`src/rtl/pio_arb_if.sv`:
```
// pio_arb_if: one PIO bus. The request side (valid/write/addr/wdata) is
// driven by the master and the response side (ack/err/rdata) by the slave.
interface pio_arb_if #(
  parameter int ADDR_W = 32,
  parameter int DATA_W = 32
);
  logic              valid;
  logic              write;
  logic [ADDR_W-1:0] addr;
  logic [DATA_W-1:0] wdata;
  logic              ack;
  logic              err;
  logic [DATA_W-1:0] rdata;

  modport master (output valid, write, addr, wdata, input ack, err, rdata);
  modport slave  (input valid, write, addr, wdata, output ack, err, rdata);
endinterface

```
`src/rtl/pio_arb.sv`:
```
// pio_arb: round-robin arbiter sharing one PIO slave bus between two masters.
// Each grant covers exactly one transaction. The slave request and the
// master responses are registered, and each response is a one-cycle pulse
// delivered only to the master that owns the bus.
// Optional feature macro: PIO_ARB_TIMEOUT_EN adds a slave-response watchdog
// (TIMEOUT cycles); the TIMEOUT parameter exists only when it is defined.
module pio_arb #(
  parameter int ADDR_W = 32,
  parameter int DATA_W = 32
`ifdef PIO_ARB_TIMEOUT_EN
  , parameter int TIMEOUT = 255
`endif
) (
  input logic      clk,
  input logic      reset,
  pio_arb_if.slave m0,
  pio_arb_if.slave m1,
  pio_arb_if.master s
);

  typedef enum logic [1:0] {IDLE, REQ, RESP} state_t;

  state_t            state;
  logic              owner;
  logic              ptr;
  logic              grant0;
  logic              grant1;
  logic              rsp_done;
  logic              rsp_err;
  logic [DATA_W-1:0] rsp_data;

`ifdef PIO_ARB_TIMEOUT_EN
  localparam int CNT_W = $clog2(TIMEOUT + 1);
  localparam logic [CNT_W-1:0] CNT_LAST = CNT_W'(TIMEOUT - 1);
  logic [CNT_W-1:0] cnt;
`endif

  // Arbitration choice: a lone requester always wins, a tie goes to the pointer
  always_comb begin
    grant0 = m0.valid && (!m1.valid || !ptr);
    grant1 = m1.valid && !grant0;
  end

  // Completion of the slave phase: a real s_ack, or the watchdog giving up
  always_comb begin
    rsp_done = s.ack;
    rsp_err  = s.err;
    rsp_data = s.rdata;
`ifdef PIO_ARB_TIMEOUT_EN
    if (!s.ack && (cnt == CNT_LAST)) begin
      rsp_done = 1'b1;
      rsp_err  = 1'b1;
      rsp_data = {DATA_W{1'b0}};
    end
`endif
  end

  // Arbitration FSM with registered slave request and master responses
  always_ff @(posedge clk or negedge reset) begin
    if (!reset) begin
      state    <= IDLE;
      owner    <= 1'b0;
      ptr      <= 1'b0;
      s.valid  <= 1'b0;
      s.write  <= 1'b0;
      s.addr   <= {ADDR_W{1'b0}};
      s.wdata  <= {DATA_W{1'b0}};
      m0.ack   <= 1'b0;
      m0.err   <= 1'b0;
      m0.rdata <= {DATA_W{1'b0}};
      m1.ack   <= 1'b0;
      m1.err   <= 1'b0;
      m1.rdata <= {DATA_W{1'b0}};
`ifdef PIO_ARB_TIMEOUT_EN
      cnt      <= '0;
`endif
    end else begin
      case (state)
        IDLE: begin
          if (grant0 || grant1) begin
            owner   <= grant1;
            s.valid <= 1'b1;
            s.write <= grant1 ? m1.write : m0.write;
            s.addr  <= grant1 ? m1.addr  : m0.addr;
            s.wdata <= grant1 ? m1.wdata : m0.wdata;
`ifdef PIO_ARB_TIMEOUT_EN
            cnt     <= '0;
`endif
            state   <= REQ;
          end
        end
        REQ: begin
          if (rsp_done) begin
            if (!owner) begin
              m0.ack   <= 1'b1;
              m0.err   <= rsp_err;
              m0.rdata <= rsp_data;
            end else begin
              m1.ack   <= 1'b1;
              m1.err   <= rsp_err;
              m1.rdata <= rsp_data;
            end
            s.valid <= 1'b0;
            state   <= RESP;
          end
`ifdef PIO_ARB_TIMEOUT_EN
          else begin
            cnt <= cnt + 1'b1;
          end
`endif
        end
        RESP: begin
          m0.ack <= 1'b0;
          m0.err <= 1'b0;
          m1.ack <= 1'b0;
          m1.err <= 1'b0;
          ptr    <= ~owner;
          state  <= IDLE;
        end
        default: state <= IDLE;
      endcase
    end
  end

endmodule

```
`src/flat_wrapper.sv`:
```
// flat-port wrapper written by rule: the top's interface ports become plain ports
module pio_arb_flat 
#(
  parameter int ADDR_W = 32,
  parameter int DATA_W = 32

)
  (clk, reset, m0_valid, m0_write, m0_addr, m0_wdata, m0_ack, m0_err, m0_rdata, m1_valid, m1_write, m1_addr, m1_wdata, m1_ack, m1_err, m1_rdata, s_valid, s_write, s_addr, s_wdata, s_ack, s_err, s_rdata);
  pio_arb_if #(.ADDR_W(ADDR_W), .DATA_W(DATA_W)) m0_i ();
  pio_arb_if #(.ADDR_W(ADDR_W), .DATA_W(DATA_W)) m1_i ();
  pio_arb_if #(.ADDR_W(ADDR_W), .DATA_W(DATA_W)) s_i ();
  input logic clk;
  input logic reset;
  input wire logic [$bits(m0_i.valid)-1:0] m0_valid;
  input wire logic [$bits(m0_i.write)-1:0] m0_write;
  input wire logic [$bits(m0_i.addr)-1:0] m0_addr;
  input wire logic [$bits(m0_i.wdata)-1:0] m0_wdata;
  output wire logic [$bits(m0_i.ack)-1:0] m0_ack;
  output wire logic [$bits(m0_i.err)-1:0] m0_err;
  output wire logic [$bits(m0_i.rdata)-1:0] m0_rdata;
  input wire logic [$bits(m1_i.valid)-1:0] m1_valid;
  input wire logic [$bits(m1_i.write)-1:0] m1_write;
  input wire logic [$bits(m1_i.addr)-1:0] m1_addr;
  input wire logic [$bits(m1_i.wdata)-1:0] m1_wdata;
  output wire logic [$bits(m1_i.ack)-1:0] m1_ack;
  output wire logic [$bits(m1_i.err)-1:0] m1_err;
  output wire logic [$bits(m1_i.rdata)-1:0] m1_rdata;
  output wire logic [$bits(s_i.valid)-1:0] s_valid;
  output wire logic [$bits(s_i.write)-1:0] s_write;
  output wire logic [$bits(s_i.addr)-1:0] s_addr;
  output wire logic [$bits(s_i.wdata)-1:0] s_wdata;
  input wire logic [$bits(s_i.ack)-1:0] s_ack;
  input wire logic [$bits(s_i.err)-1:0] s_err;
  input wire logic [$bits(s_i.rdata)-1:0] s_rdata;
  assign m0_i.valid = m0_valid;
  assign m0_i.write = m0_write;
  assign m0_i.addr = m0_addr;
  assign m0_i.wdata = m0_wdata;
  assign m0_ack = m0_i.ack;
  assign m0_err = m0_i.err;
  assign m0_rdata = m0_i.rdata;
  assign m1_i.valid = m1_valid;
  assign m1_i.write = m1_write;
  assign m1_i.addr = m1_addr;
  assign m1_i.wdata = m1_wdata;
  assign m1_ack = m1_i.ack;
  assign m1_err = m1_i.err;
  assign m1_rdata = m1_i.rdata;
  assign s_valid = s_i.valid;
  assign s_write = s_i.write;
  assign s_addr = s_i.addr;
  assign s_wdata = s_i.wdata;
  assign s_i.ack = s_ack;
  assign s_i.err = s_err;
  assign s_i.rdata = s_rdata;
  pio_arb #(.ADDR_W(ADDR_W), .DATA_W(DATA_W)) u_core (.clk(clk), .reset(reset), .m0(m0_i), .m1(m1_i), .s(s_i));
endmodule
```
`config.mk`:
```
export PLATFORM = asap7
export DESIGN_NAME = pio_arb_flat
export DESIGN_NICKNAME = d
export VERILOG_FILES = /design/src/rtl/pio_arb_if.sv /design/src/rtl/pio_arb.sv /design/src/flat_wrapper.sv
export SDC_FILE = /design/constraint.sdc
export NUM_CORES = 1
export LEC_CHECK = 0
export BUFFER_PORTS_ARGS = -buffer_cell BUFx2_ASAP7_75t_R
export CORE_MARGIN = 1.5
export CORE_UTILIZATION = 47
export CORNER = BC
export CTS_BUF_LIST = BUFx4_ASAP7_75t_R BUFx8_ASAP7_75t_R BUFx16f_ASAP7_75t_R
export CTS_CLUSTER_DIAMETER = 10
export DETAILED_ROUTE_END_ITERATION = 12
export GPL_ROUTABILITY_DRIVEN = 0
export PLACE_DENSITY = 0.79
export SETUP_SLACK_MARGIN = 10.0
export SYNTH_ARGS = -nofsm -noshare
export SYNTH_HDL_FRONTEND = slang
export SYNTH_SLANG_ARGS = --single-unit
```
`constraint.sdc`:
```
# times in ps, capacitances in fF
create_clock -name clk -period 160 [get_ports clk]
set_input_delay 48 -clock clk [delete_from_list [all_inputs] [get_ports clk]]
set_output_delay 48 -clock clk [all_outputs]
set_load 5 [all_outputs]
```
==> impl_metrics.ini, run 1 <==
[synthesis]
ys_types = 23
ys_ff_latch = 138
yosysWarnings = 1
syn_area_sq_um = 111
syn_inst = 832
yosysSeqAreaShare = 0.471
synth.avg_cell_area_sq_um = 0.133

[global_route]
overflow = 0
grt_pass1_wl_mm = 6.23
first_global_vias = 11200
gr-usage-all-layers = 0.144
grt_max_degree = 68

[worst_setup_path]
critical_path_class = reg2out
crit_path_end = s_addr[22]
crit_buf_inv = 2
crit_fanout = 2
path_delay_family = flip-flops
rr_endpoint = u_core.s.addr[27]
cp.arrival_ps = 154
timing.rr.start = u_core.state[1]
cpPeakStageDelay_ps = 46
worstSetupPathDepth = 2
critPathRequiredTime_ps = 112
rrSetupSlack_ps = -17
cpMaxStageDelayCell = DFFASRHQNx1
critPathLaunchType = register
startpoint = u_core.s.addr[22]
reg2reg_depth = 5
cp-end-kind = primary output
crit_path_cell_trace = INVx1 -> BUFx3

[clocking]
root_buffer = BUFx4
numCtsBuffers = 17
cts_tree = done
cts.sinks = 138
max-clock-path-buffers = 2
htreeDepth = 4
clk-insertion-delay-late_ps = 78
clk_pin_slew_ps = 14

[floorplanning]
start_util = 0.479
die_h_microns = 18.4
row_count = 56
core_sq_um = 232
die_w_microns = 18.4
io_pins = 302
die-area_sq_um = 337

[status]
violations = negative setup slack
outcome = complete, but fails checks

[power]
vdd_drop_max_uv = 26200
p_per_area_nw_per_um2 = 59000
p_leak_uw = 0.104

[finish]
finalInstanceArea_sq_um = 187
diodes = 0
n_fill_cell = 826
fin_cells = 1737
nets = 1782
drive_gt1_frac = 0.515
area_delta_synth_final_pct = 68.9

[detailed_routing]
wl_m2_mm = 1.16
viasPerCell = 6.91
top_layer_used = M5
drt_iter0_drc = 289
vias = 12000
ant_nets = 0
dr_wl_m3_mm = 2.23
firstDrtPassIters = 4
wire_per_inst_microns = 2.52
drc = 0
dr_wl_m4_microns = 758
routed_wl_mm = 4.38

[sta]
rsz0062_at_grt = true
drv_slew = 0
fin_skew_ps = 4.79
timing.fmax_mhz = 4940
hold_viol = 0
setup_viol_count_final = 265
worstMarginPinSlew_ps = 80.6
finalCriticalPeriod_ps = 202
finalCritPeriodShare = 1.27
relSlewSlack = 0.748
fin_ws_ps = -42.5

[hold_path]
hp-class = in2reg

[placed_design]
io_buffers = 301
place_area_sq_um = 142
hpwlAfterDp_mm = 2.33
place_inst = 1355
pre_cts_slack_ps = -10.4

[job]
max_cap_viol_count = 0
## registers in the layout (all words and copies together) (netlist names), 2 cells and up
name / cells
u_core.m0.rdata: 32
u_core.m1.rdata: 32
u_core.s.addr: 32
u_core.s.wdata: 32
u_core.state: 2
## per-stage QoR
stage / util / total power [uW] / hold slack (ps) / TNS, ps
floorplan: - / 5980 / 31.1 / -43.1
global placement: 0.612 / 7090 / 38.1 / -537
detailed placement: 0.612 / 7140 / 38.3 / -666
CTS: 0.788 / 10500 / 0.423 / -6320
global route: 0.809 / 11300 / 0.636 / -7377
finish: 0.809 / 11100 / 1.23 / -6458
## synth_stat cells
library cell  number  area [sq um]
BUFx4f             3         0.350
AOI21x1            1         0.117
OR3x1              2         0.175
AND2x2             2         0.175
BUFx3             14          1.22
BUFx12f            3         0.787
TIEHIx1            1        0.0437
AND3x1             2         0.175
AO21x1           132          11.5
AOI22x1           65          9.48
NOR2x1             1        0.0875
INVx1            200          8.75
OA211x2            1         0.117
NAND2x2            1         0.146
BUFx2             56          4.08
INVx2              3         0.175
OAI21x1            3         0.350
OA21x2            68          6.94
BUFx6f             2         0.292
NAND2x1           66          5.77
DFFASRHQNx1      138          52.3
AND5x1            66          7.70
OR4x1              2         0.204
## cell type report
| type | instances | area (sq um) | share of cell area |
|---|---|---|---|
| clock inverter | 11 | 0.889 | 0.00474 |
| tap | 112 | 3.27 | 0.0174 |
| sequential | 138 | 52.3 | 0.279 |
| clock buffer | 19 | 5.58 | 0.0298 |
| timing repair buffer | 703 | 63.1 | 0.337 |
| inverter | 203 | 8.94 | 0.0477 |
| tie | 138 | 6.04 | 0.0322 |
| multi-input combinational | 413 | 47.3 | 0.252 |
## routing by layer
metal	vias to the layer above	GRT usage
M1	4194	-
M2	6230	0.282
M7	-	0
M5	0	0.0481
M4	216	0.0687
M6	0	0
M3	1365	0.307
## power breakdown
group / switching, uW / internal [uW]
sequential: 345 / 2240
clock: 644 / 1070
combinational: 3400 / 3360
## cells by family after synthesis
group,Yosys count,share of synthesized area
AOI/OAI and AO/OA,270,0.257
buffers and inverters,281,0.141
DFF,138,0.471
other,1,0.000394
and+or+nand+nor,142,0.130
## cells in the final DEF, fill, tap and decap left out, types with 3 or more instances in the layout
master / synthesis / layout
AND5x2: 0 / 24
BUFx12f: 3 / 16
INVx2: 3 / 5
BUFx3: 14 / 300
INVx3: 0 / 5
OAI21x1: 3 / 3
NAND2x1: 66 / 66
AOI22x1: 65 / 65
INVx4: 0 / 3
BUFx4f: 3 / 4
BUFx16f: 0 / 16
AO21x1: 132 / 132
TIEHIx1: 1 / 138
BUFx6f: 2 / 54
BUFx2: 56 / 328
OA21x2: 68 / 68
AND5x1: 66 / 42
INVx1: 200 / 199
DFFASRHQNx1: 138 / 138
## worst reg2reg max path, stage delays in order (launching register included)
cell,delay (ps)
DFFASRHQNx1,55
OA211x2,45
BUFx6f,19
BUFx12f,15
OA21x2,16
AOI22x1,12
## how the worst min path moves through the flow
stage                                  from             endpoint  slack (ps)  cells past startpoint
after global placement        u_core.m0.ack        u_core.m0.ack          38                      1
after CTS                       m0_wdata[1]    u_core.s.wdata[1]         0.4                      5
after global routing            s_rdata[31]  u_core.m1.rdata[31]         0.6                      3
after floorplan                       reset        u_core.m0.ack          31                      0
final                           m0_addr[12]    u_core.s.addr[12]           1                      5
after detailed placement  u_core.s.addr[25]    u_core.s.addr[25]          38                      1
## what timing repair did
action / 4_1_cts / 5_1_grt
gates cloned: 27 / 3
resized for setup: 253 / 18
hold buffers: 160 / 2
endpoints found under the setup margin: 268 / 270
pin swaps: 8 / 17
setup buffers: 115 / 51
hold endpoints to repair: 120 / 2
Power figures use the tool's default switching activity.
==> inputs of run 2 (changes only) <==
==> constraint.sdc (replaced) <==
# times in ps, capacitances in fF
create_clock -name clk -period 160 [get_ports clk]
set_input_delay 48 -clock clk [delete_from_list [all_inputs] [get_ports clk]]
set_output_delay 48 -clock clk [all_outputs]
set_load 0.5 [all_outputs]
==> run 2 against run 1 <==
The run still ends with negative setup slack unresolved; hold slack gained 0.17 ps; critical path type unchanged; global-route usage is 0.14 points higher; via count rose by 4.2%.
==> impl_metrics.ini, run 2 (synthesized netlist as in run 1, its figures left out) <==
[floorplanning]
die-area_sq_um = 337
die_h_microns = 18.4
core_sq_um = 232
die_w_microns = 18.4
row_count = 56
start_util = 0.479
io_pins = 302

[detailed_routing]
viasPerCell = 7.08
drc = 0
vias = 12500
drt_iter0_drc = 323
wl_m2_mm = 1.23
firstDrtPassIters = 4
wire_per_inst_microns = 2.66
ant_nets = 0
dr_wl_m3_mm = 2.38
dr_wl_m4_microns = 849
top_layer_used = M7
routed_wl_mm = 4.71

[sta]
worstMarginPinSlew_ps = 83.0
rsz0062_at_grt = true
fin_skew_ps = 4.74
relSlewSlack = 0.741
timing.fmax_mhz = 4980
setup_viol_count_final = 269
setup_tns_ps = -6011
hold_viol = 0
finalCriticalPeriod_ps = 201
fin_ws_ps = -40.8
finalCritPeriodShare = 1.26
drv_slew = 0

[finish]
final_common_cell = BUFx2
nets = 1813
area_delta_synth_final_pct = 75.1
mostFrequentLayoutCells = BUFx2, BUFx3, INVx1
diodes = 0
drive_gt1_frac = 0.527

[clocking]
clk_pin_slew_ps = 13
cts_tree = done
max-clock-path-buffers = 2
htreeDepth = 4
cts.sinks = 138
numCtsBuffers = 17
root_buffer = BUFx4
clk-insertion-delay-late_ps = 77

[global_route]
first_global_vias = 11300
gr-usage-all-layers = 0.146
overflow = 0
grt_max_degree = 40
grt_pass1_wl_mm = 6.29

[worst_setup_path]
rr_endpoint = u_core.m0.rdata[8]
startpoint = u_core.m1.ack
cp.arrival_ps = 153
timing.rr.start = u_core.state[1]
critPathLaunchType = register
critPathRequiredTime_ps = 112
critical_path_class = reg2out
cp-end-kind = primary output
crit_fanout = 2
rrSetupSlack_ps = -21
reg2reg_depth = 6

[job]
max_cap_viol_count = 0

[placed_design]
io_buffers = 301
hpwlAfterDp_mm = 2.35

[power]
p_total_uw = 10500
vdd_drop_max_uv = 21100
p_per_area_nw_per_um2 = 54100
p_leak_uw = 0.112

[hold_path]
hold_end = u_core.s.addr[27]
hp-class = in2reg
hold_depth = 5
hold_path_startpoint = m0_addr[27]

[status]
violations = negative setup slack
outcome = complete, but fails checks
## run 2: changes by cell type in the layout (fill, tap and decap cells not counted), sizes merged
cell   delta
BUF      +31
OA211     +1
INV       -1
## run 2: critical path, stage by stage (launching register included)
cell and delay, ps:
DFFASRHQNx1 44, INVx1 13, BUFx3 14
## run 2: layout make-up
cell class | instances | area (sq um)
repair buffers | 733 | 68.8
flip-flops and latches | 138 | 52.3
multi-input cells | 414 | 48.4
fillers | 746 | 37.5
inverters | 203 | 8.95
tie cells | 138 | 6.04
clock buffers | 20 | 5.61
well taps | 112 | 3.27
clock inverters | 10 | 0.875
## run 2: worst max path at each step
stage	endpoint	slack, ps	depth (start not counted)
final	m1_ack	-41	2
after floorplan	u_core.s.addr[11]	-3	6
after detailed placement	u_core.s.addr[14]	-8	5
after CTS	s_addr[14]	-38	2
after global routing	m0_ack	-44	2
after global placement	u_core.s.addr[14]	-7	5
## run 2: layer usage
layer	track usage	up-vias
M1	-	4259
M2	0.292	6445
M3	0.306	1533
M4	0.0731	265
M5	0.0432	9
M6	0	4
M7	0	-
## run 2: where the power goes
part,switching (uW),internal (uW)
Sequential,339,2240
Clock,651,1070
Combinational,2540,3660
Total,3530,6980
## run 2: repair_timing
item / in CTS / in global routing
gates resized for setup: 228 / 76
endpoints found under the hold margin: 138 / 2
setup endpoints to repair: 268 / 272
pin swaps: 13 / 27
cloned: 33 / 11
hold buffers: 164 / 2
setup buffers: 116 / 64
## run 2: through the flow
stage	hold WS (ps)	std cells	util	worst slack [ps]	area [sq um]
finish	1.39	1768	0.838	-40.8	194
global route	0.00688	1768	0.838	-44.3	194
CTS	0.570	1700	0.787	-38.5	182
detailed placement	38.3	1357	0.613	-8.47	142
global placement	38.2	1357	0.613	-6.52	142
floorplan	31.1	969	-	-2.59	117
==> inputs of run 3 (changes only) <==
==> constraint.sdc (replaced) <==
# times in ps, capacitances in fF
create_clock -name clk -period 160 [get_ports clk]
set_input_delay 48 -clock clk [delete_from_list [all_inputs] [get_ports clk]]
set_output_delay 48 -clock clk [all_outputs]
set_load 1 [all_outputs]
==> run 3 against run 2 <==
The flow still finishes with violations (negative setup slack); critical path type unchanged; flip-flop and latch count is the same; critical endpoint unchanged; design area is the same; die area is the same; wire length is essentially flat.
==> impl_metrics.ini, run 3 (synthesized netlist as in run 1, its figures left out) <==
[status]
outcome = complete, but fails checks
violations = negative setup slack

[worst_setup_path]
critPathLaunchType = register
crit_fanout = 2
cpMaxStageDelayCell = DFFASRHQNx1
crit_path_cell_trace = INVx1 -> BUFx3
critPathRequiredTime_ps = 112
cp.arrival_ps = 153
critical_path_class = reg2out
path_delay_family = flip-flops
cpPeakStageDelay_ps = 44
crit_buf_inv = 2
cp-end-kind = primary output

[finish]
area_delta_synth_final_pct = 75.1
multi_input_area_sq_um = 48.4
final_common_cell = BUFx2
register_area_sq_um = 52.3
nets = 1813
drive_gt1_frac = 0.527
mostFrequentLayoutCells = BUFx2, BUFx3, INVx1
diodes = 0
n_fill_cell = 746

[detailed_routing]
drt_iter0_drc = 326
routed_wl_mm = 4.71
wire_per_inst_microns = 2.66
drc = 0
firstDrtPassIters = 4
viasPerCell = 7.08
ant_nets = 0
vias = 12500

[floorplanning]
core_sq_um = 232
row_count = 56
start_util = 0.479
die_w_microns = 18.4
io_pins = 302
die_h_microns = 18.4
die-area_sq_um = 337

[sta]
drv_slew = 0
relSlewSlack = 0.740
worstMarginPinSlew_ps = 83.1
rsz0062_at_grt = true
finalCritPeriodShare = 1.26
hold_viol = 0
holdWs_ps = 1.26
fin_ws_ps = -41.4
setup_tns_ps = -6108
setup_viol_count_final = 269
timing.fmax_mhz = 4970
finalCriticalPeriod_ps = 201
fin_skew_ps = 4.74

[placed_design]
hpwlAfterDp_mm = 2.35
io_buffers = 301

[global_route]
gr-usage-all-layers = 0.146
overflow = 0
first_global_vias = 11300
grt_max_degree = 40
grt_pass1_wl_mm = 6.29

[clocking]
numCtsBuffers = 17
clk-insertion-delay-late_ps = 77
root_buffer = BUFx4
max-clock-path-buffers = 2
clk_pin_slew_ps = 13
htreeDepth = 4
cts_tree = done
cts.sinks = 138

[hold_path]
hp-class = in2reg

[power]
vdd_drop_max_uv = 21400
p_leak_uw = 0.112
p_per_area_nw_per_um2 = 54700

[job]
max_cap_viol_count = 0
## run 3: per-stage QoR
| stage | setup WS, ps | instances | utilization | total power, uW | instance area, sq um |
|---|---|---|---|---|---|
| 6_report | -41.4 | 1768 | 0.838 | 10600 | 194 |
| 5_1_grt | -44.9 | 1768 | 0.838 | 10900 | 194 |
| 4_1_cts | -39.1 | 1700 | 0.787 | 9720 | 182 |
| 3_5_place_dp | -8.47 | 1357 | 0.613 | 6170 | 142 |
| 3_3_place_gp | -6.52 | 1357 | 0.613 | 6130 | 142 |
| 2_1_floorplan | -2.59 | 969 | - | 5060 | 117 |
## run 3: final cells by class
type,instances,area share
Sequential cell,138,0.269
Multi-Input combinational cell,414,0.249
Clock inverter,10,0.00450
Timing Repair Buffer,733,0.354
Clock buffer,20,0.0289
Inverter,203,0.0461
Tap cell,112,0.0168
Tie cell,138,0.0311
## run 3: routing by layer
metal | GRT usage | up-vias | wire length [microns]
M2 | 0.292 | 6443 | 1220
M5 | 0.0432 | 6 | 252
M6 | 0 | 2 | 2
M1 | - | 4259 | -
M7 | 0 | - | 0
M3 | 0.306 | 1549 | 2370
M4 | 0.0731 | 253 | 856
## run 3: power breakdown
group	internal (uW)	switching, uW
Clock	1070	652
Combinational	3670	2650
Sequential	2240	339
## run 3: repair_timing
action | CTS | global route
pin swaps | 13 | 27
endpoints found under the hold margin | 138 | 2
cloned | 33 | 11
hold buffers | 164 | 2
resized for setup | 228 | 76
setup endpoints to repair | 268 | 272
setup buffers | 116 | 64
## run 3: worst reg2reg max path, stage delays in order, from the launching register on
cell	delay (ps)
DFFASRHQNx1	55
INVx2	12
BUFx6f	15
OR4x2	40
BUFx6f	19
BUFx6f	14
AO21x1	18
## run 3: final timing paths
kind | cells past startpoint | from | endpoint | slack (ps)
setup / recovery | 2 | u_core.m1.ack | m1_ack | -41
hold / removal | 5 | m0_addr[27] | u_core.s.addr[27] | 1
setup reg to reg | 6 | u_core.state[1] | u_core.m0.rdata[8] | -20
hold reg to reg | 1 | u_core.s.addr[28] | u_core.s.addr[28] | 39
max in group asynchronous | 4 | reset | u_core.s.wdata[25] | 103
min in group asynchronous | 4 | reset | u_core.m1.rdata[21] | 15
